$ cat src/rtl/alu_pkg.sv
// Shared ALU definitions: ALUCtrl opcodes and multiply-sequencer state codes.
// Consumed by ALU_Control, ALU and mul_sequencer.
package alu_pkg;

    localparam logic [2:0] ALU_AND = 3'b000;
    localparam logic [2:0] ALU_OR  = 3'b001;
    localparam logic [2:0] ALU_ADD = 3'b010;
    localparam logic [2:0] ALU_MUL = 3'b011;
    localparam logic [2:0] ALU_SUB = 3'b110;

    typedef enum logic [1:0] {
        MS_IDLE = 2'd0,
        MS_RUN  = 2'd1,
        MS_DONE = 2'd2
    } ms_state_e;

endpackage

$ cat src/rtl/mul_step.sv
// One shift-add iteration: retires BPC multiplier bits into the accumulator.
// Purely combinational; everything is modulo 2^WIDTH.
module mul_step #(
    parameter int WIDTH = 32,
    parameter int BPC   = 1
) (
    input  logic [WIDTH-1:0] acc,
    input  logic [WIDTH-1:0] mcand,
    input  logic [WIDTH-1:0] mplier,
    output logic [WIDTH-1:0] acc_nxt,
    output logic [WIDTH-1:0] mcand_nxt,
    output logic [WIDTH-1:0] mplier_nxt
);

    // part[i] = acc plus the partial products of multiplier bits below i
    logic [BPC:0][WIDTH-1:0] part;

    assign part[0] = acc;

    for (genvar i = 0; i < BPC; i++) begin : g_bit
        assign part[i+1] = part[i] + (mplier[i] ? (mcand << i) : '0);
    end

    assign acc_nxt    = part[BPC];
    assign mcand_nxt  = mcand << BPC;
    assign mplier_nxt = mplier >> BPC;

endmodule

$ cat src/rtl/mul_sequencer.sv
// EX-stage multi-cycle multiply controller: stalls the front end while an
// iterative shift-add runs, then presents the product for one done_o cycle.
module mul_sequencer
    import alu_pkg::*;
#(
    parameter int WIDTH     = 32,
    parameter int BPC       = 1,     // 1, 2 or 4; must divide WIDTH
    parameter bit EARLY_OUT = 1'b0
) (
    input  logic             clk_i,
    input  logic             rst_i,
    input  logic             valid_i,
    input  logic [2:0]       ALUCtrl_i,
    input  logic             flush_i,
    input  logic [WIDTH-1:0] data1_i,
    input  logic [WIDTH-1:0] data2_i,
    output logic             stall_o,
    output logic             done_o,
    output logic [WIDTH-1:0] data_o,
    output logic             Zero_o
);

    localparam int STEPS = WIDTH / BPC;
    localparam int CW    = $clog2(STEPS + 1);
    localparam logic [CW-1:0] LAST = CW'(STEPS - 1);

    ms_state_e        state, state_nxt;
    logic [CW-1:0]    count;
    logic [WIDTH-1:0] acc, mcand, mplier;
    logic [WIDTH-1:0] acc_nxt, mcand_nxt, mplier_nxt;
    logic             start, last_step;

    assign start = valid_i && (ALUCtrl_i == ALU_MUL) && !flush_i;

    // Early-out looks at the multiplier after this step's shift.
    assign last_step = (count == LAST) || (EARLY_OUT && (mplier_nxt == '0));

    mul_step #(
        .WIDTH (WIDTH),
        .BPC   (BPC)
    ) u_step (
        .acc        (acc),
        .mcand      (mcand),
        .mplier     (mplier),
        .acc_nxt    (acc_nxt),
        .mcand_nxt  (mcand_nxt),
        .mplier_nxt (mplier_nxt)
    );

    always_comb begin
        state_nxt = state;
        stall_o   = 1'b0;
        unique case (state)
            MS_IDLE: begin
                stall_o = start;
                if (start) state_nxt = MS_RUN;
            end
            MS_RUN: begin
                stall_o = 1'b1;
                if (flush_i)        state_nxt = MS_IDLE;
                else if (last_step) state_nxt = MS_DONE;
            end
            MS_DONE: state_nxt = MS_IDLE;
            default: state_nxt = MS_IDLE;
        endcase
        if (rst_i) stall_o = 1'b0;
    end

    // A flush in DONE does not cancel the pulse: the result is already committed.
    assign done_o = (state == MS_DONE);

    always_ff @(posedge clk_i) begin
        if (rst_i) begin
            state  <= MS_IDLE;
            count  <= '0;
            acc    <= '0;
            mcand  <= '0;
            mplier <= '0;
            data_o <= '0;
            Zero_o <= 1'b1;
        end else begin
            state <= state_nxt;
            case (state)
                MS_IDLE: if (start) begin
                    mcand  <= data1_i;
                    mplier <= data2_i;
                    acc    <= '0;
                    count  <= '0;
                end
                MS_RUN: if (!flush_i) begin
                    acc    <= acc_nxt;
                    mcand  <= mcand_nxt;
                    mplier <= mplier_nxt;
                    count  <= count + CW'(1);
                    if (last_step) begin
                        data_o <= acc_nxt;
                        Zero_o <= (acc_nxt == '0);
                    end
                end
                default: ;
            endcase
        end
    end

endmodule

$ cat config.mk
export PLATFORM = asap7
export DESIGN_NAME = mul_sequencer
export DESIGN_NICKNAME = d
export VERILOG_FILES = /design/src/rtl/alu_pkg.sv /design/src/rtl/mul_step.sv /design/src/rtl/mul_sequencer.sv
export SDC_FILE = /design/constraint.sdc
export NUM_CORES = 1
export LEC_CHECK = 0
export ABC_CLOCK_PERIOD_IN_PS = 1220
export BUFFER_PORTS_ARGS = -buffer_cell BUFx2_ASAP7_75t_R
export CORE_MARGIN = 1.5
export CORE_UTILIZATION = 40
export CORNER = TC
export DETAILED_ROUTE_END_ITERATION = 12
export HOLD_SLACK_MARGIN = 15.0
export REMOVE_ABC_BUFFERS = 1
export SYNTH_ARGS = -nofsm -noshare
export SYNTH_HDL_FRONTEND = slang
export SYNTH_SLANG_ARGS = --single-unit
$ cat constraint.sdc
# times in ps, capacitances in fF
create_clock -name clk_i -period 1220 [get_ports clk_i]
set_input_delay 0 -clock clk_i [delete_from_list [all_inputs] [get_ports clk_i]]
set_output_delay 0 -clock clk_i [all_outputs]
set_load 2 [all_outputs]
==> impl_metrics.json, run 1 <==
{
  "critical_path_class": "flip-flop to flip-flop",
  "cts_buffers": 17,
  "first_pass_iters": 4,
  "ys.flop_type": "DFFHQNx1",
  "nets": 1483,
  "fin_tns_setup_ps": 0,
  "seq_area_um2": 40.0,
  "r2r-start": "mplier[0]",
  "n_antenna_cell": 0,
  "rows": 68,
  "r2r_setup_slack_ps": 550,
  "place_congestion": 0.560,
  "rsz0062_at_grt": "no",
  "p_clk_frac": 0.476,
  "p_leak_nw": 175,
  "total_power_mw": 0.326,
  "cts.clk_slew.worst_paths_ps": 15,
  "syn2layout_area_growth_pct": 22.8,
  "p_sw_frac": 0.225,
  "via_per_inst": 6.93,
  "pwr-share-seq": 0.428,
  "dp_hpwl_mm": 2.08,
  "slew_violations": 0,
  "peakVddDrop_v": 0.00103,
  "power.switching_mw": 0.0732,
  "power_density_nw_per_um2": 1900,
  "combPwrFrac": 0.095,
  "detailroute.wirelength.m3_mm": 1.53,
  "boundaryPins": 106,
  "cp-start-kind": "flip-flop",
  "dr_wl_m4_um": 194,
  "grt_pass1_vias": 9986,
  "grt_max_degree": 64,
  "reg2reg_depth": 12,
  "finalNonFillerCells": 1559,
  "yosys_register_bits": 137,
  "post-place-cells": 1228,
  "drt_iter0_drc": 166,
  "cts-root-buf": "BUFx4",
  "hp-start": "rst_i",
  "rr_endpoint": "Zero_o",
  "cts.sink_count": 137,
  "clock_path_buffers": 2,
  "drv_cap": 0,
  "avgSynthCellArea_um2": 0.129,
  "synth_area_leaders": "DFFHQNx1 (29%), OA211x2 (8.1%), AOI211x1 (8.0%)",
  "syn_area_um2": 140,
  "synth_common_cells": "DFFHQNx1 (137), NAND2x1 (106), OA211x2 (97), BUFx2 (94), NOR2x1 (74)",
  "coreArea_um2": 343,
  "die_x_um": 21.7,
  "synth_seq_area_share": 0.285,
  "synthCells": 1085,
  "avgRoutedWirePerCell_um": 2.03,
  "async_reset_ff_frac": 0,
  "clk_latency_ps": 87,
  "hold_path_depth": 3,
  "hp-class": "input port to flip-flop",
  "ant_nets": 0,
  "synth.yosys.warnings": 1,
  "hold_viol": 0,
  "period_needed_ps": 670,
  "finalClockSkew_ps": 6.15,
  "tritoncts": "built",
  "port_buffers": 105,
  "multi_input_area_um2": 88.1,
  "die_h_um": 21.7,
  "synth_top_area_share": 0.285,
  "drc": 0,
  "fmax_mhz": 1490,
  "grt_pass1_wl_mm": 5.04,
  "cp.arrival_ps": 741,
  "ys_types": 41,
  "internal-power_mw": 0.253,
  "max_slew_margin": 0.154,
  "dieArea_um2": 471,
  "final-setup-viol-count": 0,
  "wl_mm": 3.16,
  "finish.utilization": 0.501,
  "holdPathEnd": "acc[6]",
  "wl_m2_mm": 1.38,
  "nFillCells": 1813,
  "end_kind": "flip-flop",
  "outcome": "complete, no violations",
  "start_util": 0.408,
  "synth_area_leader_cell": "DFFHQNx1",
  "drive_gt1_frac": 0.548,
  "cp.required_ps": 1291,
  "cts_setup_buffers": 0,
  "synth.most_common_cell": "DFFHQNx1",
  "finalCritPeriodShare": 0.549,
  "grt_util_all_layers": 0.0803,
  "vias": 10810,
  "worstPathMaxFanout": 57,
  "htreeDepth": 4,
  "grt.overflow.total": 0,
  "tightest_slew_ps": 271
}
[critical path: stages, from the launching register on]
cell and delay, ps:
DFFHQNx3 120, BUFx3 87, NOR2x1 45, XNOR2x2 40
AO32x1 46, AND4x1 38, AOI221x1 16, OA31x2 34
OA21x2 26, XOR2x2 38, AND5x1 37, AND5x1 40
AO221x2 28
[power by group through the flow]
| stage | Sequential [mW] | Clock [mW] | Combinational (mW) |
|---|---|---|---|
| after floorplan | 0.144 | 0 | 0.00988 |
| after global placement | 0.144 | 0 | 0.0183 |
| after detailed placement | 0.144 | 0 | 0.0183 |
| after CTS | 0.140 | 0.157 | 0.0289 |
| after global routing | 0.140 | 0.162 | 0.0328 |
| final | 0.140 | 0.155 | 0.0311 |
[repair_timing]
| action | CTS | global route |
|---|---|---|
| setup endpoints to repair | 0 | 0 |
| hold buffers | 253 | 47 |
| gates resized for setup | 0 | 0 |
| hold endpoints to repair | 75 | 22 |
[stage by stage]
step | area (um^2) | hold WS [ps] | setup WS (ps)
floorplan | 131 | -5.29 | 401
global placement | 144 | 28.8 | 578
detailed placement | 144 | 29.0 | 570
CTS | 168 | -42.3 | 574
global route | 172 | 16.2 | 538
finish | 172 | 17.1 | 550
[cell usage in the layout (no fill, tap or decap), drive strengths merged, types with 6 or more instances in the layout]
cell	n
INV	78
BUF	443
AO21	49
DFFHQN	137
AND2	38
AOI21	23
OAI21	10
OA21	41
AOI211	64
AO32	10
AO31	7
NAND2	106
OR2	36
NOR2	74
OAI22	13
OR4	11
AND4	6
XNOR2	56
OA211	97
XOR2	25
AND3	20
OA31	6
OR3	33
MAJ	22
[layer usage]
metal | track usage | up-vias | part of all wire
M7 | 0 | - | 0
M5 | 0.0144 | 0 | 0.017
M4 | 0.0224 | 53 | 0.061
M1 | - | 4407 | -
M3 | 0.160 | 418 | 0.49
M2 | 0.192 | 5932 | 0.44
M6 | 0 | 0 | 0
[registers in the layout (all words and copies together), names as in the netlist]
signal and flops:
mplier 32, acc 32, mcand 32, count 6, Zero_o 1, data_o 32
state 2
[how the worst max path moves through the flow]
| stage | start | endpoint | cells past startpoint | slack, ps |
|---|---|---|---|---|
| 6_report | mplier[0] | Zero_o | 12 | 550 |
| 3_3_place_gp | mplier[0] | Zero_o | 12 | 578 |
| 5_1_grt | mplier[0] | Zero_o | 12 | 538 |
| 4_1_cts | mplier[0] | Zero_o | 12 | 574 |
| 3_5_place_dp | mplier[0] | Zero_o | 12 | 570 |
| 2_1_floorplan | mplier[0] | Zero_o | 12 | 401 |
[cell type report]
type	count	share of cell area
Timing Repair Buffer	417	0.178
Sequential cell	137	0.233
Tap cell	136	0.0231
Clock buffer	26	0.0328
Multi-Input combinational cell	765	0.512
Clock inverter	5	0.00254
Inverter	73	0.0187
[cell families (layout without fill, tap and decap cells)]
family	after synthesis	count (layout)	synth area share
AO/OA/AOI/OAI	331	331	0.304
AND/OR/NAND/NOR	330	330	0.210
buffers and inverters	183	521	0.0853
flip-flops	137	137	0.285
XOR/XNOR	81	81	0.0933
adder cells (fa/ha/maj)	23	23	0.0221
No activity file was read; power rests on OpenSTA's default activity.
==> inputs of run 2 (changes only) <==
- ABC_AREA: not set -> 1
- ABC_CLOCK_PERIOD_IN_PS: 1220 -> 660
- clock period: 1220 -> 660 ps (I/O delays scaled with it)
==> impl_metrics.json, run 2 <==
{
  "drive_gt1_frac": 0.419,
  "hold_viol": 0,
  "multi_input_area_um2": 91.9,
  "power_density_nw_per_um2": 3080,
  "syn2layout_area_growth_pct": 22.4,
  "postCtsResizedCells": 0,
  "detailroute.wirelength.m3_mm": 1.68,
  "reg2reg_depth": 14,
  "finalClockSkew_ps": 6.06,
  "syn_area_um2": 146,
  "ys_types": 27,
  "port_buffers": 105,
  "ant_nets": 0,
  "rsz0062_at_grt": "no",
  "grt.overflow.total": 0,
  "cp.arrival_ps": 614,
  "r2r-start": "mplier[0]",
  "cts.clk_slew.worst_paths_ps": 19,
  "wl_mm": 3.48,
  "slowest_stage": "DFFHQNx2",
  "cts_buffers": 17,
  "drt_iter0_drc": 166,
  "period_needed_ps": 541,
  "hp-class": "input port to flip-flop",
  "dieArea_um2": 488,
  "end_kind": "flip-flop",
  "synth_seq_area_share": 0.274,
  "synth_area_leader_cell": "DFFHQNx1",
  "dp_hpwl_mm": 2.47,
  "cts_setup_buffers": 0,
  "final_cell_mix": "BUFx2 (378), INVx1 (185), NOR2x1 (145)",
  "seq_area_um2": 40.0,
  "cp-start-kind": "flip-flop",
  "hold_path_depth": 7,
  "place_congestion": 0.604,
  "avgRoutedWirePerCell_um": 1.96,
  "peakVddDrop_v": 0.00163,
  "coreArea_um2": 360,
  "final-setup-viol-count": 0,
  "synth_fa_ha_area_frac": 0.00140,
  "start_util": 0.404,
  "cp_top_family": "simple AND/OR/NAND/NOR gates",
  "boundaryPins": 106,
  "synth.most_common_cell": "INVx1",
  "crit_path_frequent_cell": "NOR2x1",
  "yosys.area_share.simple": 0.272,
  "rr_endpoint": "acc[23]",
  "synthXorXnorAreaFrac": 0.0661,
  "path_cells": "BUFx3 -> NOR2x1 -> XOR2x2 -> NOR2x1 -> AOI21x1 -> INVx2 -> OAI21x1 -> AOI21x1 -> NOR2x1 -> NOR2x1 -> OR2x2 -> OR3x1 -> AOI21x1 -> BUFx2",
  "synth-compound-area-share": 0.292,
  "dr_wl_m4_um": 239,
  "drc": 0,
  "die_x_um": 22.1,
  "yosys_register_bits": 137,
  "slew_violations": 0,
  "setup_slack_ps": 119,
  "synth_area_leaders": "DFFHQNx1 (27%), NOR2x1 (8.7%), NAND2x1 (8.6%)",
  "tightest_slew_ps": 262,
  "critical_path_class": "flip-flop to flip-flop",
  "cp_num_buf_inv": 3,
  "synth.yosys.warnings": 1,
  "final_common_cell": "BUFx2",
  "crit_path_max_incr_delay_ps": 115,
  "cp.required_ps": 733,
  "nets": 1695,
  "p_leak_nw": 177,
  "clk_latency_ps": 87,
  "synth_top_area_share": 0.274,
  "fmax_mhz": 1850,
  "worstPathMaxFanout": 24,
  "clock_path_buffers": 2,
  "cts.sink_count": 137,
  "outcome": "complete, no violations",
  "r2r_setup_slack_ps": 119,
  "wl_m2_mm": 1.47,
  "htreeDepth": 4,
  "rows": 70,
  "finalNonFillerCells": 1776,
  "finalCritPeriodShare": 0.820,
  "first_pass_iters": 4,
  "total_power_mw": 0.549,
  "avgSynthCellArea_um2": 0.114,
  "synthCells": 1280,
  "grt_max_degree": 129,
  "nFillCells": 1970,
  "n_antenna_cell": 0,
  "hp-start": "data2_i[0]",
  "die_h_um": 22.1,
  "via_per_inst": 6.60,
  "preCtsSetupSlack_ps": 142,
  "tritoncts": "built",
  "post-place-cells": 1471,
  "grt_pass1_vias": 10934,
  "routed.top_layer": "M5",
  "synth_comb_area_leader": "compound AO/OA/AOI/OAI gates",
  "async_reset_ff_frac": 0,
  "drv_cap": 0,
  "grt_util_all_layers": 0.0878,
  "grt_pass1_wl_mm": 5.51,
  "vias": 11725,
  "max_slew_margin": 0.181,
  "holdPathEnd": "mplier[0]",
  "ys.flop_type": "DFFHQNx1",
  "synth_common_cells": "INVx1 (187), NOR2x1 (145), NAND2x1 (144), DFFHQNx1 (137), OA21x2 (106)",
  "cts-root-buf": "BUFx4"
}
[run 2: cell types whose count changed after synthesis, sizes merged, moves of 46 or more]
cell	before	now
OA21	41	106
BUF	110	64
AOI211	64	1
OA211	97	38
NOR2	74	149
INV	73	191
XNOR2	56	2
AOI21	23	76
OAI21	10	60
AO21	49	105
[run 2: where the power goes]
group	switching [mW]	total, mW	internal (mW)
Clock	0.116	0.235	0.119
Combinational	0.0227	0.0587	0.0359
Sequential	0.00372	0.255	0.252
[run 2: layout make-up]
class | instances | area share
clock buffer | 17 | 0.0189
clock inverter | 15 | 0.0106
inverter | 191 | 0.0475
multi-input combinational | 888 | 0.516
sequential | 137 | 0.224
tap | 140 | 0.0229
timing repair buffer | 388 | 0.160
[run 2: cells by family (layout without fill, tap and decap cells)]
family          Yosys count  after routing
compound gates          402            402
xor+xnor                 60             60
fa+ha+maj                 1              1
buf+inv                 255            611
flops                   137            137
simple gates            425            425
[run 2: worst register-to-register path, stage delays in order (launching register included)]
cell	delay, ps
DFFHQNx2	115
BUFx3	67
NOR2x1	56
XOR2x2	44
NOR2x1	20
AOI21x1	32
INVx2	21
OAI21x1	23
AOI21x1	20
NOR2x1	20
NOR2x1	17
OR2x2	28
OR3x1	29
AOI21x1	12
BUFx2	22
[run 2: what timing repair did]
action / 4_1_cts / 5_1_grt
endpoints found under the hold margin: 83 / 0
endpoints found under the setup margin: 0 / 0
hold buffers: 273 / 0
[run 2: per-stage QoR]
stage / hold WS, ps / TNS, ps / util / cell area, um^2
4_1_cts: 16.0 / 0 / 0.495 / 178
6_report: 21.1 / 0 / 0.495 / 178
3_5_place_dp: 42.9 / 0 / 0.425 / 153
5_1_grt: 15.7 / 0 / 0.495 / 178
3_3_place_gp: 42.4 / 0 / 0.425 / 153
2_1_floorplan: -5.29 / -16080 / - / 140
[run 2: layer usage]
layer / up-vias / global-route usage
M6: 0 / 0
M4: 76 / 0.0197
M5: 0 / 0.0215
M1: 4825 / -
M7: - / 0
M3: 481 / 0.175
M2: 6343 / 0.210
[run 2: worst max path at each step]
stage | start | depth (start not counted) | endpoint
5_1_grt | mplier[0] | 14 | acc[23]
4_1_cts | mplier[0] | 14 | acc[23]
6_report | mplier[0] | 14 | acc[23]
2_1_floorplan | state[0] | 5 | state[0]
3_3_place_gp | mplier[0] | 14 | Zero_o
3_5_place_dp | mplier[0] | 14 | Zero_o
